$ cat config.mk
export PLATFORM = ihp-sg13g2
export DESIGN_NAME = data_mem_arbiter
export DESIGN_NICKNAME = d
export VERILOG_FILES = /design/src/rtl/data_mem_arbiter.sv
export SDC_FILE = /design/constraint.sdc
export NUM_CORES = 1
export LEC_CHECK = 0
export BUFFER_PORTS_ARGS = -buffer_cell sg13g2_buf_2
export CORE_ASPECT_RATIO = 0.75
export CORE_MARGIN = 35
export CORE_UTILIZATION = 51
export DETAILED_ROUTE_END_ITERATION = 16
export PLACE_DENSITY = 0.9
export SYNTH_ARGS = -nofsm -noshare
export SYNTH_HDL_FRONTEND = slang
export SYNTH_SLANG_ARGS = --single-unit
$ cat constraint.sdc
create_clock -name clk -period 1.8 [get_ports clk]
set_input_delay 0.27 -clock clk [delete_from_list [all_inputs] [get_ports clk]]
set_output_delay 0.27 -clock clk [all_outputs]
set_load 0.02 [all_outputs]
$ cat src/rtl/data_mem_arbiter.sv
// data_mem_arbiter: shares one external data-memory port (one read channel,
// one write channel) among NUM_CORES core data accessors. One transaction is
// in flight at a time. Cores are granted in round-robin order, and a read
// beats a write from the same core.
// Optional build macro ARB_FIXED_PRIORITY_EN: removes the round-robin pointer
// so the scan always starts at core 0 (lowest index wins).
module data_mem_arbiter #(
  parameter int NUM_CORES = 4,
  parameter int ADDR_BITS = 8,
  parameter int DATA_BITS = 8,
  parameter int READ_NUM  = 4
) (
  input  logic                                    clk,
  input  logic                                    reset,
  input  logic [NUM_CORES-1:0]                    core_read_valid,
  input  logic [NUM_CORES*ADDR_BITS-1:0]          core_read_address,
  output logic [NUM_CORES-1:0]                    core_read_ready,
  output logic [NUM_CORES*READ_NUM*DATA_BITS-1:0] core_read_data,
  input  logic [NUM_CORES-1:0]                    core_write_valid,
  input  logic [NUM_CORES*ADDR_BITS-1:0]          core_write_address,
  input  logic [NUM_CORES*DATA_BITS-1:0]          core_write_data,
  output logic [NUM_CORES-1:0]                    core_write_ready,
  output logic                                    mem_read_valid,
  output logic [ADDR_BITS-1:0]                    mem_read_address,
  input  logic                                    mem_read_ready,
  input  logic [READ_NUM*DATA_BITS-1:0]           mem_read_data,
  output logic                                    mem_write_valid,
  output logic [ADDR_BITS-1:0]                    mem_write_address,
  output logic [DATA_BITS-1:0]                    mem_write_data,
  input  logic                                    mem_write_ready
);

  localparam int GNT_BITS  = (NUM_CORES > 1) ? $clog2(NUM_CORES) : 1;
  localparam int LINE_BITS = READ_NUM * DATA_BITS;

  typedef enum logic [1:0] {
    IDLE       = 2'd0,
    READ_WAIT  = 2'd1,
    WRITE_WAIT = 2'd2,
    RELAY      = 2'd3
  } state_t;

  state_t                           state_q, state_d;
  logic [GNT_BITS-1:0]              gnt_q, gnt_d;
  logic                             is_read_q, is_read_d;
  logic                             mem_read_valid_q, mem_read_valid_d;
  logic                             mem_write_valid_q, mem_write_valid_d;
  logic [ADDR_BITS-1:0]             mem_read_address_q, mem_read_address_d;
  logic [ADDR_BITS-1:0]             mem_write_address_q, mem_write_address_d;
  logic [DATA_BITS-1:0]             mem_write_data_q, mem_write_data_d;
  logic [NUM_CORES-1:0]             core_read_ready_q, core_read_ready_d;
  logic [NUM_CORES-1:0]             core_write_ready_q, core_write_ready_d;
  logic [NUM_CORES*LINE_BITS-1:0]   core_read_data_q, core_read_data_d;
`ifndef ARB_FIXED_PRIORITY_EN
  logic [GNT_BITS-1:0]              rr_ptr_q, rr_ptr_d;
`endif

  // Result of the request scan
  logic                 req_found;
  logic [GNT_BITS-1:0]  req_idx;
  logic                 req_is_read;
  logic [ADDR_BITS-1:0] req_addr;
  logic [DATA_BITS-1:0] req_wdata;
  logic                 gnt_valid;
  int                   scan_start;
  int                   scan_idx;

  // Find the first requesting core starting at the scan origin, wrapping around
  always_comb begin
    req_found   = 1'b0;
    req_idx     = '0;
    req_is_read = 1'b0;
    req_addr    = '0;
    req_wdata   = '0;
    scan_idx    = 0;
`ifdef ARB_FIXED_PRIORITY_EN
    scan_start  = 0;
`else
    scan_start  = int'(rr_ptr_q);
`endif
    for (int k = 0; k < NUM_CORES; k++) begin
      scan_idx = scan_start + k;
      if (scan_idx >= NUM_CORES) scan_idx = scan_idx - NUM_CORES;
      for (int i = 0; i < NUM_CORES; i++) begin
        if (!req_found && (i == scan_idx) && (core_read_valid[i] || core_write_valid[i])) begin
          req_found   = 1'b1;
          req_idx     = GNT_BITS'(i);
          req_is_read = core_read_valid[i];
          req_addr    = core_read_valid[i] ? core_read_address[i*ADDR_BITS +: ADDR_BITS]
                                           : core_write_address[i*ADDR_BITS +: ADDR_BITS];
          req_wdata   = core_write_data[i*DATA_BITS +: DATA_BITS];
        end
      end
    end
  end

  // Current level of the granted core's valid for the transaction kind in flight
  always_comb begin
    gnt_valid = 1'b0;
    for (int i = 0; i < NUM_CORES; i++) begin
      if (gnt_q == GNT_BITS'(i)) begin
        gnt_valid = is_read_q ? core_read_valid[i] : core_write_valid[i];
      end
    end
  end

  // Next-state and registered-output logic of the arbitration FSM
  always_comb begin
    state_d             = state_q;
    gnt_d               = gnt_q;
    is_read_d           = is_read_q;
    mem_read_valid_d    = mem_read_valid_q;
    mem_write_valid_d   = mem_write_valid_q;
    mem_read_address_d  = mem_read_address_q;
    mem_write_address_d = mem_write_address_q;
    mem_write_data_d    = mem_write_data_q;
    core_read_ready_d   = core_read_ready_q;
    core_write_ready_d  = core_write_ready_q;
    core_read_data_d    = core_read_data_q;
`ifndef ARB_FIXED_PRIORITY_EN
    rr_ptr_d            = rr_ptr_q;
`endif
    case (state_q)
      IDLE: begin
        if (req_found) begin
          gnt_d     = req_idx;
          is_read_d = req_is_read;
          if (req_is_read) begin
            mem_read_valid_d   = 1'b1;
            mem_read_address_d = req_addr;
            state_d            = READ_WAIT;
          end else begin
            mem_write_valid_d   = 1'b1;
            mem_write_address_d = req_addr;
            mem_write_data_d    = req_wdata;
            state_d             = WRITE_WAIT;
          end
        end
      end
      READ_WAIT: begin
        if (mem_read_ready) begin
          mem_read_valid_d = 1'b0;
          for (int i = 0; i < NUM_CORES; i++) begin
            if (gnt_q == GNT_BITS'(i)) begin
              core_read_data_d[i*LINE_BITS +: LINE_BITS] = mem_read_data;
              core_read_ready_d[i] = 1'b1;
            end
          end
          state_d = RELAY;
        end
      end
      WRITE_WAIT: begin
        if (mem_write_ready) begin
          mem_write_valid_d = 1'b0;
          for (int i = 0; i < NUM_CORES; i++) begin
            if (gnt_q == GNT_BITS'(i)) core_write_ready_d[i] = 1'b1;
          end
          state_d = RELAY;
        end
      end
      RELAY: begin
        if (!gnt_valid) begin
          core_read_ready_d  = '0;
          core_write_ready_d = '0;
`ifndef ARB_FIXED_PRIORITY_EN
          rr_ptr_d = (gnt_q == GNT_BITS'(NUM_CORES - 1)) ? '0 : gnt_q + 1'b1;
`endif
          state_d = IDLE;
        end
      end
      default: state_d = IDLE;
    endcase
  end

  // State and output registers, cleared by the asynchronous active-low reset
  always_ff @(posedge clk or negedge reset) begin
    if (!reset) begin
      state_q             <= IDLE;
      gnt_q               <= '0;
      is_read_q           <= 1'b0;
      mem_read_valid_q    <= 1'b0;
      mem_write_valid_q   <= 1'b0;
      mem_read_address_q  <= '0;
      mem_write_address_q <= '0;
      mem_write_data_q    <= '0;
      core_read_ready_q   <= '0;
      core_write_ready_q  <= '0;
      core_read_data_q    <= '0;
`ifndef ARB_FIXED_PRIORITY_EN
      rr_ptr_q            <= '0;
`endif
    end else begin
      state_q             <= state_d;
      gnt_q               <= gnt_d;
      is_read_q           <= is_read_d;
      mem_read_valid_q    <= mem_read_valid_d;
      mem_write_valid_q   <= mem_write_valid_d;
      mem_read_address_q  <= mem_read_address_d;
      mem_write_address_q <= mem_write_address_d;
      mem_write_data_q    <= mem_write_data_d;
      core_read_ready_q   <= core_read_ready_d;
      core_write_ready_q  <= core_write_ready_d;
      core_read_data_q    <= core_read_data_d;
`ifndef ARB_FIXED_PRIORITY_EN
      rr_ptr_q            <= rr_ptr_d;
`endif
    end
  end

  assign mem_read_valid    = mem_read_valid_q;
  assign mem_read_address  = mem_read_address_q;
  assign mem_write_valid   = mem_write_valid_q;
  assign mem_write_address = mem_write_address_q;
  assign mem_write_data    = mem_write_data_q;
  assign core_read_ready   = core_read_ready_q;
  assign core_write_ready  = core_write_ready_q;
  assign core_read_data    = core_read_data_q;

endmodule

---- Yosys cells after proc, flatten, opt, wreduce, memory -nomap -nowiden ----
Cells that the tools add are included.
word-level totals
  input port bits ......................... 140
  word-level logic and storage cells ...... 265
  output and inout bits ................... 162
  register bits after elaboration ......... 169
cells by class
  mux-type cells .......................... 119
  order comparisons ....................... 4
  eq/ne operators ......................... 32
  bitwise logic cells ..................... 2
  reductions and logical operators ........ 79
  $add $sub $neg .......................... 8
operators with widths
  cell                 number
  $mux 8               36
  $eq 3x32->1 const A  8
  $eq 2x32->1 const A  4
  $logic_not 32->1     4
  $mux 32              4
  $mux 1               51
  $reduce_and 4->1     11
  $mux 2               20
  $logic_and 1x1->1    31
  $ne 2x2->1 const B   14
  $reduce_and 3->1     6
  $pmux 4 s2           2
  $logic_not 1->1      15
  $mux 4               3
  $sub 3x3->4 const B  3
  $ge 3x3->1 const B   3
  $eq 2x2->1 const B   4
  $pmux 2 s4           1
  $reduce_bool 2->1    4
  $add 2x2->3 const B  2
  $eq 2x1->1 const B   2
  $logic_not 2->1      2
  $logic_or 1x1->1     4
  $pmux 1 s2           2
  other kinds (6)      8

---- Longest topological paths before layout ----
Gate-level depths: netlist of run 1.
  depth in word-level cells ............... 68
  gate-level depth with buffers ........... 10
  gate-level depth less buffers ........... 6

---- Worst setup path after synthesis of run 1 ----
Ideal clock, no wire load.
  kind .................................... input to register
  start point ............................. input core_read_valid[2]
  end point ............................... register mem_write_address_q[5], in the netlist mem_write_address[5]
  cell stages on the path ................. 9
  buffers on the path ..................... 3
  data arrival time ....................... 1.244 ns
  required time ........................... 1.678 ns
  setup time .............................. 0.122 ns
  slack ................................... 0.433 ns
  cell sequence ........................... buf_8 > nor4_2 > nand4_1 > nand2_1 > or2_2 > or4_1 > buf_8 > buf_16 > mux2_1
between the ends
  cells in the longest elaborated chain, start to end .. 57
  elaborated cells on any way between the ends .. 86
  those cells by class .................... mux: 43; bitwise: 1; reduce/logical: 42
ends and longest elaborated chain
  element                          RTL line  source
  from (decl)                      15        input logic [NUM_CORES-1:0] core_read_valid,
  $logic_or 1x1->1                 85        if (!req_found && (i == scan_idx) && (core_read_valid[i] || core_write_valid[i])) begin
  $logic_and 1x1->1                85
  $mux 1                           85
  $logic_not 1->1                  85
  $logic_and 1x1->1 (2 in series)  85
  $mux 1                           85
  $logic_not 1->1                  85
  $logic_and 1x1->1 (2 in series)  85
  [... 37 more ...]                --
  $logic_not 1->1                  85
  $logic_and 1x1->1 (2 in series)  85
  $mux 1                           85
  $logic_not 1->1                  85
  $logic_and 1x1->1 (2 in series)  85
  $mux 1                           85
  $not 1->1 (no line)              --
  $reduce_and 3->1 (no line)       --
  to (signal assigned)             199       mem_write_address_q <= mem_write_address_d;
  to (decl)                        49        logic [ADDR_BITS-1:0] mem_write_address_q, mem_write_address_d;
Several ways; a longest one is shown, not always the timed one.
A chain may end at the register's enable or synchronous reset.

---- Worst setup path in the final report of run 1 ----
  start point ............................. register rr_ptr_q[1]
  end point ............................... register mem_write_address_q[5], in the netlist mem_write_address[5]
between the ends
  cells in the longest elaborated chain, start to end .. 67
  elaborated cells on any way between the ends .. 127
  those cells by class .................... add/sub: 7; order compare: 4; eq/ne: 12; mux: 52; bitwise: 1; reduce/logical: 51
ends and longest elaborated chain
  element                                           RTL line  source
  from (decl)                                       55        logic [GNT_BITS-1:0] rr_ptr_q, rr_ptr_d;
  from (signal assigned)                            205       rr_ptr_q <= rr_ptr_d;
  $sub 2x3->4 / $ge 2x3->1 (equally long branches)  83        if (scan_idx >= NUM_CORES) scan_idx = scan_idx - NUM_CORES;
  $mux 32                                           83
  $logic_not 32->1                                  85
  $logic_and 1x1->1                                 85
  $mux 1                                            85
  $logic_not 1->1                                   85
  $logic_and 1x1->1 (2 in series)                   85
  $mux 1                                            85
  [... 48 more ...]                                 --
  $logic_not 1->1                                   85
  $logic_and 1x1->1 (2 in series)                   85
  $mux 1                                            85
  $logic_not 1->1                                   85
  $logic_and 1x1->1 (2 in series)                   85
  $mux 1                                            85
  $not 1->1 (no line)                               --
  $reduce_and 3->1 (no line)                        --
Several ways; a longest one is shown, not always the timed one.

==> results of run 1 <==
cells in the mapped netlist, drive strengths merged, types with 4 or more instances:
cell type,instances
a21oi,20
nand4,9
inv,20
o21ai,18
nand2b,15
mux2,171
or3,7
nand3,16
buf,43
a22oi,21
nand2,36
and2,5
nor2b,6
dfrbpq,169
or2,15
nor4,4
nor2,26
nor3,8
flip-flops by register name, summed over array words and instances (netlist names), 2 cells and up:
register and cells:
core_read_data 128, core_write_ready 4, rr_ptr_q 2, core_read_ready 4, mem_write_address 8, mem_read_address 8
gnt_q 2, state_q 2, mem_write_data 8
power by group through the flow:
| stage | logic (mW) | registers (mW) | clock network (mW) |
|---|---|---|---|
| 4_1_cts | 5.27 | 8.23 | 3.86 |
| 2_1_floorplan | 2.17 | 8.95 | 0 |
| 6_report | 5.24 | 8.22 | 3.84 |
| 3_5_place_dp | 5.22 | 8.22 | 0 |
| 5_1_grt | 5.58 | 8.35 | 4.02 |
| 3_3_place_gp | 5.11 | 8.17 | 0 |
worst paths after layout:
path                                     start              endpoint  slack, ns
max                                rr_ptr_q[1]  mem_write_address[5]       0.25
min                          mem_read_data[15]    core_read_data[15]       0.12
max reg2reg                        rr_ptr_q[1]  mem_write_address[5]       0.25
min reg2reg                core_write_ready[0]   core_write_ready[0]       0.28
max in group asynchronous                reset    core_read_data[43]       1.04
min in group asynchronous                reset    core_read_data[82]       0.30
area by class of cell:
type	count	area, µm²
inverter	20	112
multi-input combinational	389	5200
clock buffer	49	1500
sequential	169	8280
clock inverter	9	49.0
timing repair buffer	387	3410
fill	1137	8230
logic make-up after synthesis:
family | share of synthesized area
simple gates | 0.0975
flops | 0.588
mux | 0.226
compound gates | 0.0449
buf+inv | 0.0430
xor+xnor | 0.00103
per-stage QoR:
stage | util | instances | hold slack, ns
2_1_floorplan | - | 621 | 0.322
3_3_place_gp | 0.635 | 965 | 0.275
3_5_place_dp | 0.635 | 965 | 0.274
4_1_cts | 0.693 | 1023 | 0.0964
5_1_grt | 0.693 | 1023 | 0.0723
6_report | 0.693 | 1023 | 0.115
layout by cell type (no fill, tap or decap), types with 2 or more instances in the layout:
master      n
inv_1      27
nand4_1     9
a21oi_1    19
mux2_1    171
buf_8      34
nand2_1    36
mux4_1      2
nor2b_2     2
and2_1      5
buf_4       2
a22oi_1    21
or2_1      14
a221oi_1    2
nor2b_1     4
inv_2       2
or4_1       3
nor4_1      2
buf_1      69
buf_16     16
nor2_1     25
buf_2     315
nand3_1    16
a21o_1      2
nor4_2      2
dfrbpq_1  169
nor3_1      8
or3_1       7
o21ai_1    18
nand2b_1   15
per-layer routing:
| layer | vias up | share of wire | GRT usage |
|---|---|---|---|
| Metal2 | 2880 | 0.49 | 0.200 |
| Metal5 | - | 0 | 0 |
| Metal4 | 0 | 0.0085 | 0 |
| Metal3 | 80 | 0.50 | 0.167 |
| Metal1 | 3126 | - | - |
worst max-delay path: stages (launching register included):
cell	delay, ns
dfrbpq_1	0.20
buf_1	0.18
nor2b_2	0.21
nand2_1	0.08
nand2_1	0.06
nor2b_2	0.13
or4_1	0.22
buf_4	0.18
mux2_1	0.17
==> run metrics, run 1 <==
CTS tree done; Die X 262 µm; dpl hpwl 33000 µm; Switching Power 4.74 mW; Clock Sinks 169; Clock Skews 0.0146 ns; final hold violation count 0; largest net degree at the start of global routing 17; Layout Nets 1156; syn nets 761; Max VDD drop 16.5 mV; logic gate share of total power 0.303; vias 6086; Synth area leaders dfrbpq_1 (59%), mux2_1 (22%), nand2_1 (1.9%); crit path time final 1.55 ns; I/O pins 302; vias per cell 5.95; Yosys Warn Count 1; GPL Wtd Cong 0.630; critical-path maximum fanout 8; Metal2 Wirelength 19600 µm; reg2reg path depth 8; Hold Crit Class primary input to register; Pins Over Slew Limit 0; fmax 644 MHz; global-route wire length before repair 56100 µm; Clock Tree Buf Depth 3; WL/cell 39.2 µm; Clock Power Share 0.222; CP Launch Type register; Rows 37; final instance area 18600 µm²; DR iter-0 viols 284; RSZ-0062 raised after global routing no; Seq/Total Area, Yosys 0.588; postcts setup bufs 0; Reg clk slew, reported paths 0.03 ns; Setup CP Type register to register; H-Tree Depth 5; synthesis-stage register bit count 169; tap cells 0; # port buffers 301; max-fanout violation count 1; share of layout cells above drive strength 1 0.368; library cells used by synthesis 35; Slew HR 0.870; Max-Cap Viols 0; drc violations 0; total power 17.3 mW; WL final 40100 µm; pre-CTS setup slack 0.131 ns; status finished, violations left; Final Cycle Share 0.863; Worst Path Required 2.04 ns; PwrDens 932 nW/µm²; worst-margin pin slew 0.326 ns; worst skew pair latency 0.37 ns; Die Span Y 214 µm; dominant cell type by area after synthesis dfrbpq_1; Final setup viols 0; Setup TNS 0 ns; GRT overflow 0; Clk Tree Root Cell buf_8; Resized cells post-CTS 0; die area 56000 µm²; Leakage 680 nW; DR WL Metal4 342 µm; Switching Share 0.274; Hold Path Cell Cnt 2; critical path capture point type register; CTS Buf Count 49; hold-fix buffers at CTS 0; ANT cells 0; Area growth syn-to-layout 31.7%; area of the mapped netlist 14100 µm²; post-route worst setup slack 0.247 ns; Core Box Area 26800 µm²; starting density of the core 0.526; Antenna Nets Post-Route 0; Power Internal 12.6 mW; DR WL Metal3 20200 µm; area share of the largest cell type after synthesis 0.588; DP Area 17000 µm²; initial antenna violation count 0; Arr. time, crit path 1.79 ns; sequential share of power 0.475; ys flop type dfrbpq_1; failing checks fanout limit; router iterations before antenna repair 4; post-synthesis average cell area 22.7 µm²; All-Layer GR Usage 0.0908; Gate Count Post-Synth 621; vias in the first global route 6590
(Power assumes the default switching activity.)
==> run 2: changes to the inputs <==
--- a/config.mk
+++ b/config.mk
@@ -10,6 +10,7 @@
 export CORE_MARGIN = 35
 export CORE_UTILIZATION = 51
 export DETAILED_ROUTE_END_ITERATION = 16
+export MAX_ROUTING_LAYER = Metal4
 export PLACE_DENSITY = 0.9
 export SYNTH_ARGS = -nofsm -noshare
 export SYNTH_HDL_FRONTEND = slang
==> run 2 against run 1 <==
First-iteration DRC count grew 3.5%. Non-clock buffer count is the same. Core utilization is the same. Setup slack gained 0.0085 ns. Combinational power is essentially flat. Sequential power is essentially flat. Final cell count is the same. Critical path type unchanged. Wire length is essentially flat. Critical path depth is the same. Fmax grew 0.55%. Highest routed layer unchanged. The run still ends with fanout limit unresolved. Sequential share of layout area is the same. Register-to-register slack is essentially flat.
==> run metrics, run 2 (synthesis gave the netlist of run 1 again) <==
status finished, violations left; failing checks fanout limit; H-Tree Depth 5 (unchanged); vias per cell 5.97 (+0.36%); Clock Skews 0.0169 ns (+0.00233 ns); final hold violation count 0 (unchanged); CP Launch Type register; critical path capture point type register; Reg clk slew, reported paths 0.03 ns (about the same); slowest library cell on the worst path or4_1; Die X 262 µm (unchanged); WP buf/inv 2 (unchanged); Crit. path cell count 8 (unchanged); WHS Endpoint core_read_data[15]; Setup CP Type register to register; Resized cells post-CTS 0 (unchanged); I/O pins 302 (unchanged); reg2reg setup slack 0.26 ns (about the same); # port buffers 301 (unchanged); WL final 40100 µm (about the same); Clk Tree Root Cell buf_8; critical-path maximum fanout 8 (unchanged); Pins Over Slew Limit 0 (unchanged); DR iter-0 viols 294 (+3.5%); Hold Path Cell Cnt 2 (unchanged); global-route wire length before repair 56300 µm (+0.33%); delay-heaviest family, CP simple AND/OR/NAND/NOR gates; fmax 647 MHz (+0.55%); Arr. time, crit path 1.78 ns (about the same); Setup TNS 0 ns (unchanged); Layout Nets 1156 (unchanged); Final Cycle Share 0.858 (-0.00471); Core Box Area 26800 µm² (unchanged); initial antenna violation count 0 (unchanged); Worst Path Required 2.04 ns (about the same); Final setup viols 0 (unchanged); total power 17.3 mW (about the same); Reg-to-Reg End mem_write_address[5]; dpl hpwl 33000 µm (unchanged); CP peak stage delay 0.22 ns (about the same); Die Span Y 214 µm (unchanged); Max VDD drop 16.5 mV (-0.16%); drc violations 0 (unchanged); largest net degree at the start of global routing 17 (unchanged); Clock Sinks 169 (unchanged); worst skew pair latency 0.37 ns (about the same); All-Layer GR Usage 0.126 (+0.0350); postcts setup bufs 0 (unchanged); router iterations before antenna repair 4 (unchanged); PwrDens 932 nW/µm² (about the same); CTS tree done; Max-Cap Viols 0 (unchanged); hold_sp mem_read_data[15]; GRT overflow 0 (unchanged); ANT cells 0 (unchanged); CTS Buf Count 49 (unchanged); Rows 37 (unchanged); die area 56000 µm² (unchanged); worst-margin pin slew 0.324 ns (-0.00225 ns); starting density of the core 0.526 (unchanged); tap cells 0 (unchanged); Clock Tree Buf Depth 3 (unchanged); Area growth syn-to-layout 31.7% (unchanged); Slew HR 0.871 (+0.000898); max-fanout violation count 1 (unchanged); vias 6108 (+0.36%); share of layout cells above drive strength 1 0.368 (unchanged); RSZ-0062 raised after global routing no; worst-path cell chain buf_1 -> nor2b_2 -> nand2_1 -> nand2_1 -> nor2b_2 -> or4_1 -> buf_4 -> mux2_1; most common cell after layout, fill and taps aside buf_2; Leakage 680 nW (unchanged); hold-fix buffers at CTS 0 (unchanged); Largest register FFs 128 (unchanged); Hold Crit Class primary input to register; commonest cells after routing, fill and taps aside buf_2 (315), mux2_1 (171), dfrbpq_1 (169), buf_1 (69), nand2_1 (36); Antenna Nets Post-Route 0 (unchanged); crit path time final 1.54 ns (-0.00848 ns); vias in the first global route 6613 (+0.35%); worst flop-to-flop path startpoint rr_ptr_q[1]; WL/cell 39.2 µm (about the same); GPL Wtd Cong 0.797 (+26%); reg2reg path depth 8 (unchanged)
## run 2: cell counts in the layout (fill, tap and decap cells not counted)
Identical to the previous run, type by type.
## run 2: power breakdown
part	switching [mW]	internal, mW
clock	1.19	2.65
combinational	2.85	2.38
sequential	0.696	7.53
total	4.73	12.6
## run 2: routing by layer
| layer | share of wire | wire length, µm | vias to the layer above | GRT usage |
|---|---|---|---|---|
| Metal5 | 0 | 0 | - | - |
| Metal4 | 0.0096 | 385 | 0 | 0 |
| Metal3 | 0.50 | 20200 | 89 | 0.166 |
| Metal2 | 0.49 | 19500 | 2892 | 0.200 |
| Metal1 | - | - | 3127 | - |
## run 2: how the worst max path moves through the flow
stage,start,endpoint,slack [ns]
detailed placement,core_read_valid[0],mem_write_address[5],0.13
global route,rr_ptr_q[1],mem_write_address[5],0.09
floorplan,core_read_valid[2],mem_write_address[5],0.43
CTS,rr_ptr_q[1],mem_write_address[5],0.26
finish,rr_ptr_q[1],mem_write_address[5],0.26
global placement,core_read_valid[0],mem_write_data[7],0.19
## run 2: area by class of cell
cell class,instances,area [µm²]
inverters,20,112
clock buffers,49,1500
repair buffers,387,3410
flip-flops and latches,169,8280
multi-input cells,389,5200
clock inverters,9,49.0
fillers,1137,8230
## run 2: metrics by stage
step,hold slack [ns],util,worst slack (ns),area (µm²),std cells
CTS,0.0964,0.693,0.258,18600,1023
floorplan,0.322,-,0.433,14100,621
global placement,0.275,0.635,0.188,17000,965
finish,0.113,0.693,0.255,18600,1023
global route,0.0678,0.693,0.0928,18600,1023
detailed placement,0.274,0.635,0.131,17000,965
==> run 3: changes to the inputs <==
--- a/config.mk
+++ b/config.mk
@@ -11,7 +11,7 @@
 export CORE_UTILIZATION = 51
 export DETAILED_ROUTE_END_ITERATION = 16
 export MAX_ROUTING_LAYER = Metal4
-export PLACE_DENSITY = 0.9
+export PLACE_DENSITY = 0.82
 export SYNTH_ARGS = -nofsm -noshare
 export SYNTH_HDL_FRONTEND = slang
 export SYNTH_SLANG_ARGS = --single-unit
==> run 3 against run 2 <==
The flow still finishes with violations (fanout limit). Register-to-register slack lost 0.02 ns. Clock-buffer cell count is the same. Hold slack lost 0.0028 ns. First-iteration DRC count grew 9.9%. Global-route usage is essentially flat.
==> run metrics, run 3 (synthesis gave the netlist of run 1 again) <==
Max VDD drop 9.12 mV (-45%); dpl hpwl 32300 µm (-2.1%); hold-fix buffers at CTS 0 (unchanged); max-fanout violation count 1 (unchanged); Largest register FFs 128 (unchanged); CTS tree done; Leakage 678 nW (-0.35%); Worst Path Required 2.05 ns (about the same); router iterations before antenna repair 4 (unchanged); hold slack 0.110 ns (-0.00284 ns); Area growth syn-to-layout 31.7% (about the same); post-route worst setup slack 0.232 ns (-0.0233 ns); critical path endpoint mem_write_data[0]; Core Box Area 26800 µm² (unchanged); CTS Buf Count 49 (unchanged); status finished, violations left; final instance area 18500 µm² (about the same); GPL Wtd Cong 0.794 (-0.28%); Clock Sinks 169 (unchanged); most common cell after layout, fill and taps aside buf_2; WL final 39700 µm (-1.0%); slowest library cell on the worst path dfrbpq_1; failing checks fanout limit; ANT cells 0 (unchanged); Clock Tree Buf Depth 3 (unchanged); I/O pins 302 (unchanged); Placed Cells 963 (-0.21%); die area 56000 µm² (unchanged); Final Util 0.692 (about the same); # port buffers 301 (unchanged); CP Launch Type register; DP Area 17000 µm² (about the same); vias in the first global route 6796 (+2.8%); initial antenna violation count 0 (unchanged); Clock Skews 0.00992 ns (-0.00703 ns); RSZ-0062 raised after global routing no; Arr. time, crit path 1.81 ns (+0.03 ns); Reg-to-Reg End mem_write_data[0]; critical-path maximum fanout 8 (unchanged); Die Span Y 214 µm (unchanged); DR iter-0 viols 323 (+9.9%); reg2reg path depth 8 (unchanged); total power 17.2 mW (-0.26%); Final Cycle Share 0.871 (+0.0129); Hold Crit Class primary input to register; Max-Cap Viols 0 (unchanged); Rows 37 (unchanged); worst flop-to-flop path startpoint rr_ptr_q[0]; postcts setup bufs 0 (unchanged); Setup TNS 0 ns (unchanged); crit path time final 1.57 ns (+0.0233 ns); H-Tree Depth 5 (unchanged); All-Layer GR Usage 0.126 (-0.000281); share of layout cells above drive strength 1 0.365 (-0.00222); tap cells 0 (unchanged); Reg clk slew, reported paths 0.03 ns (about the same); Final setup viols 0 (unchanged); CP startpoint rr_ptr_q[0]; hold_sp mem_read_data[10]; fmax 638 MHz (-1.5%); critical path capture point type register; Resized cells post-CTS 0 (unchanged); Pins Over Slew Limit 0 (unchanged); commonest cells after routing, fill and taps aside buf_2 (312), mux2_1 (171), dfrbpq_1 (169), buf_1 (70), nand2_1 (36); Die X 262 µm (unchanged); PwrDens 930 nW/µm² (-0.21%); largest net degree at the start of global routing 17 (unchanged); Antenna Nets Post-Route 0 (unchanged); worst skew pair latency 0.37 ns (about the same); Layout Nets 1154 (-0.17%); starting density of the core 0.526 (unchanged); worst-path cell chain buf_1 -> o21ai_1 -> o21ai_1 -> buf_2 -> buf_1 -> nand3_1 -> nand4_1 -> mux2_1; vias per cell 5.95 (-0.43%); WL/cell 38.9 µm (-0.83%); Clk Tree Root Cell buf_8; GRT overflow 0 (unchanged); final hold violation count 0 (unchanged); global-route wire length before repair 56100 µm (-0.32%); drc violations 0 (unchanged); Setup CP Type register to register; Post-Layout Cell Count 1021 (-0.20%); vias 6070 (-0.62%); reg2reg setup slack 0.23 ns (-0.02 ns); Slew HR 0.868 (-0.00338); CP peak stage delay 0.24 ns (+0.02 ns); worst-margin pin slew 0.332 ns (+0.00846 ns); pre-CTS setup slack 0.142 ns (+0.0110 ns)
## run 3: worst min-delay path by stage
stage,end,slack [ns],depth (start not counted)
final,core_read_data[42],0.11,2
after global routing,core_read_data[42],0.05,2
after CTS,core_read_data[112],0.09,2
after detailed placement,core_write_ready[2],0.28,2
after global placement,core_write_ready[3],0.27,2
after floorplan,core_write_ready[0],0.32,2
## run 3: power breakdown
group | internal, mW | switching, mW
Sequential | 7.52 | 0.659
Combinational | 2.37 | 2.79
Clock | 2.65 | 1.24
Total | 12.5 | 4.70
## run 3: metal layers
layer / vias to the layer above / track usage / share of wire / wire length [µm]
Metal1: 3112 / - / - / -
Metal2: 2860 / 0.212 / 0.51 / 20100
Metal3: 98 / 0.156 / 0.48 / 19000
Metal4: 0 / 0.00123 / 0.014 / 575
Metal5: - / - / 0 / 0
## run 3: layout make-up
type,count,area (µm²)
sequential,169,8280
fill,1161,8240
multi-input combinational,389,5200
timing repair buffer,385,3400
clock buffer,49,1500
inverter,20,112
clock inverter,9,49.0
## run 3: critical path: cells and delay by family (launching register included)
family                 cells  cell delay, ns
AND/OR/NAND/NOR            2            0.22
buffers and inverters      3            0.52
multiplexers               1            0.10
flip-flops                 1            0.24
AO/OA/AOI/OAI              2            0.35
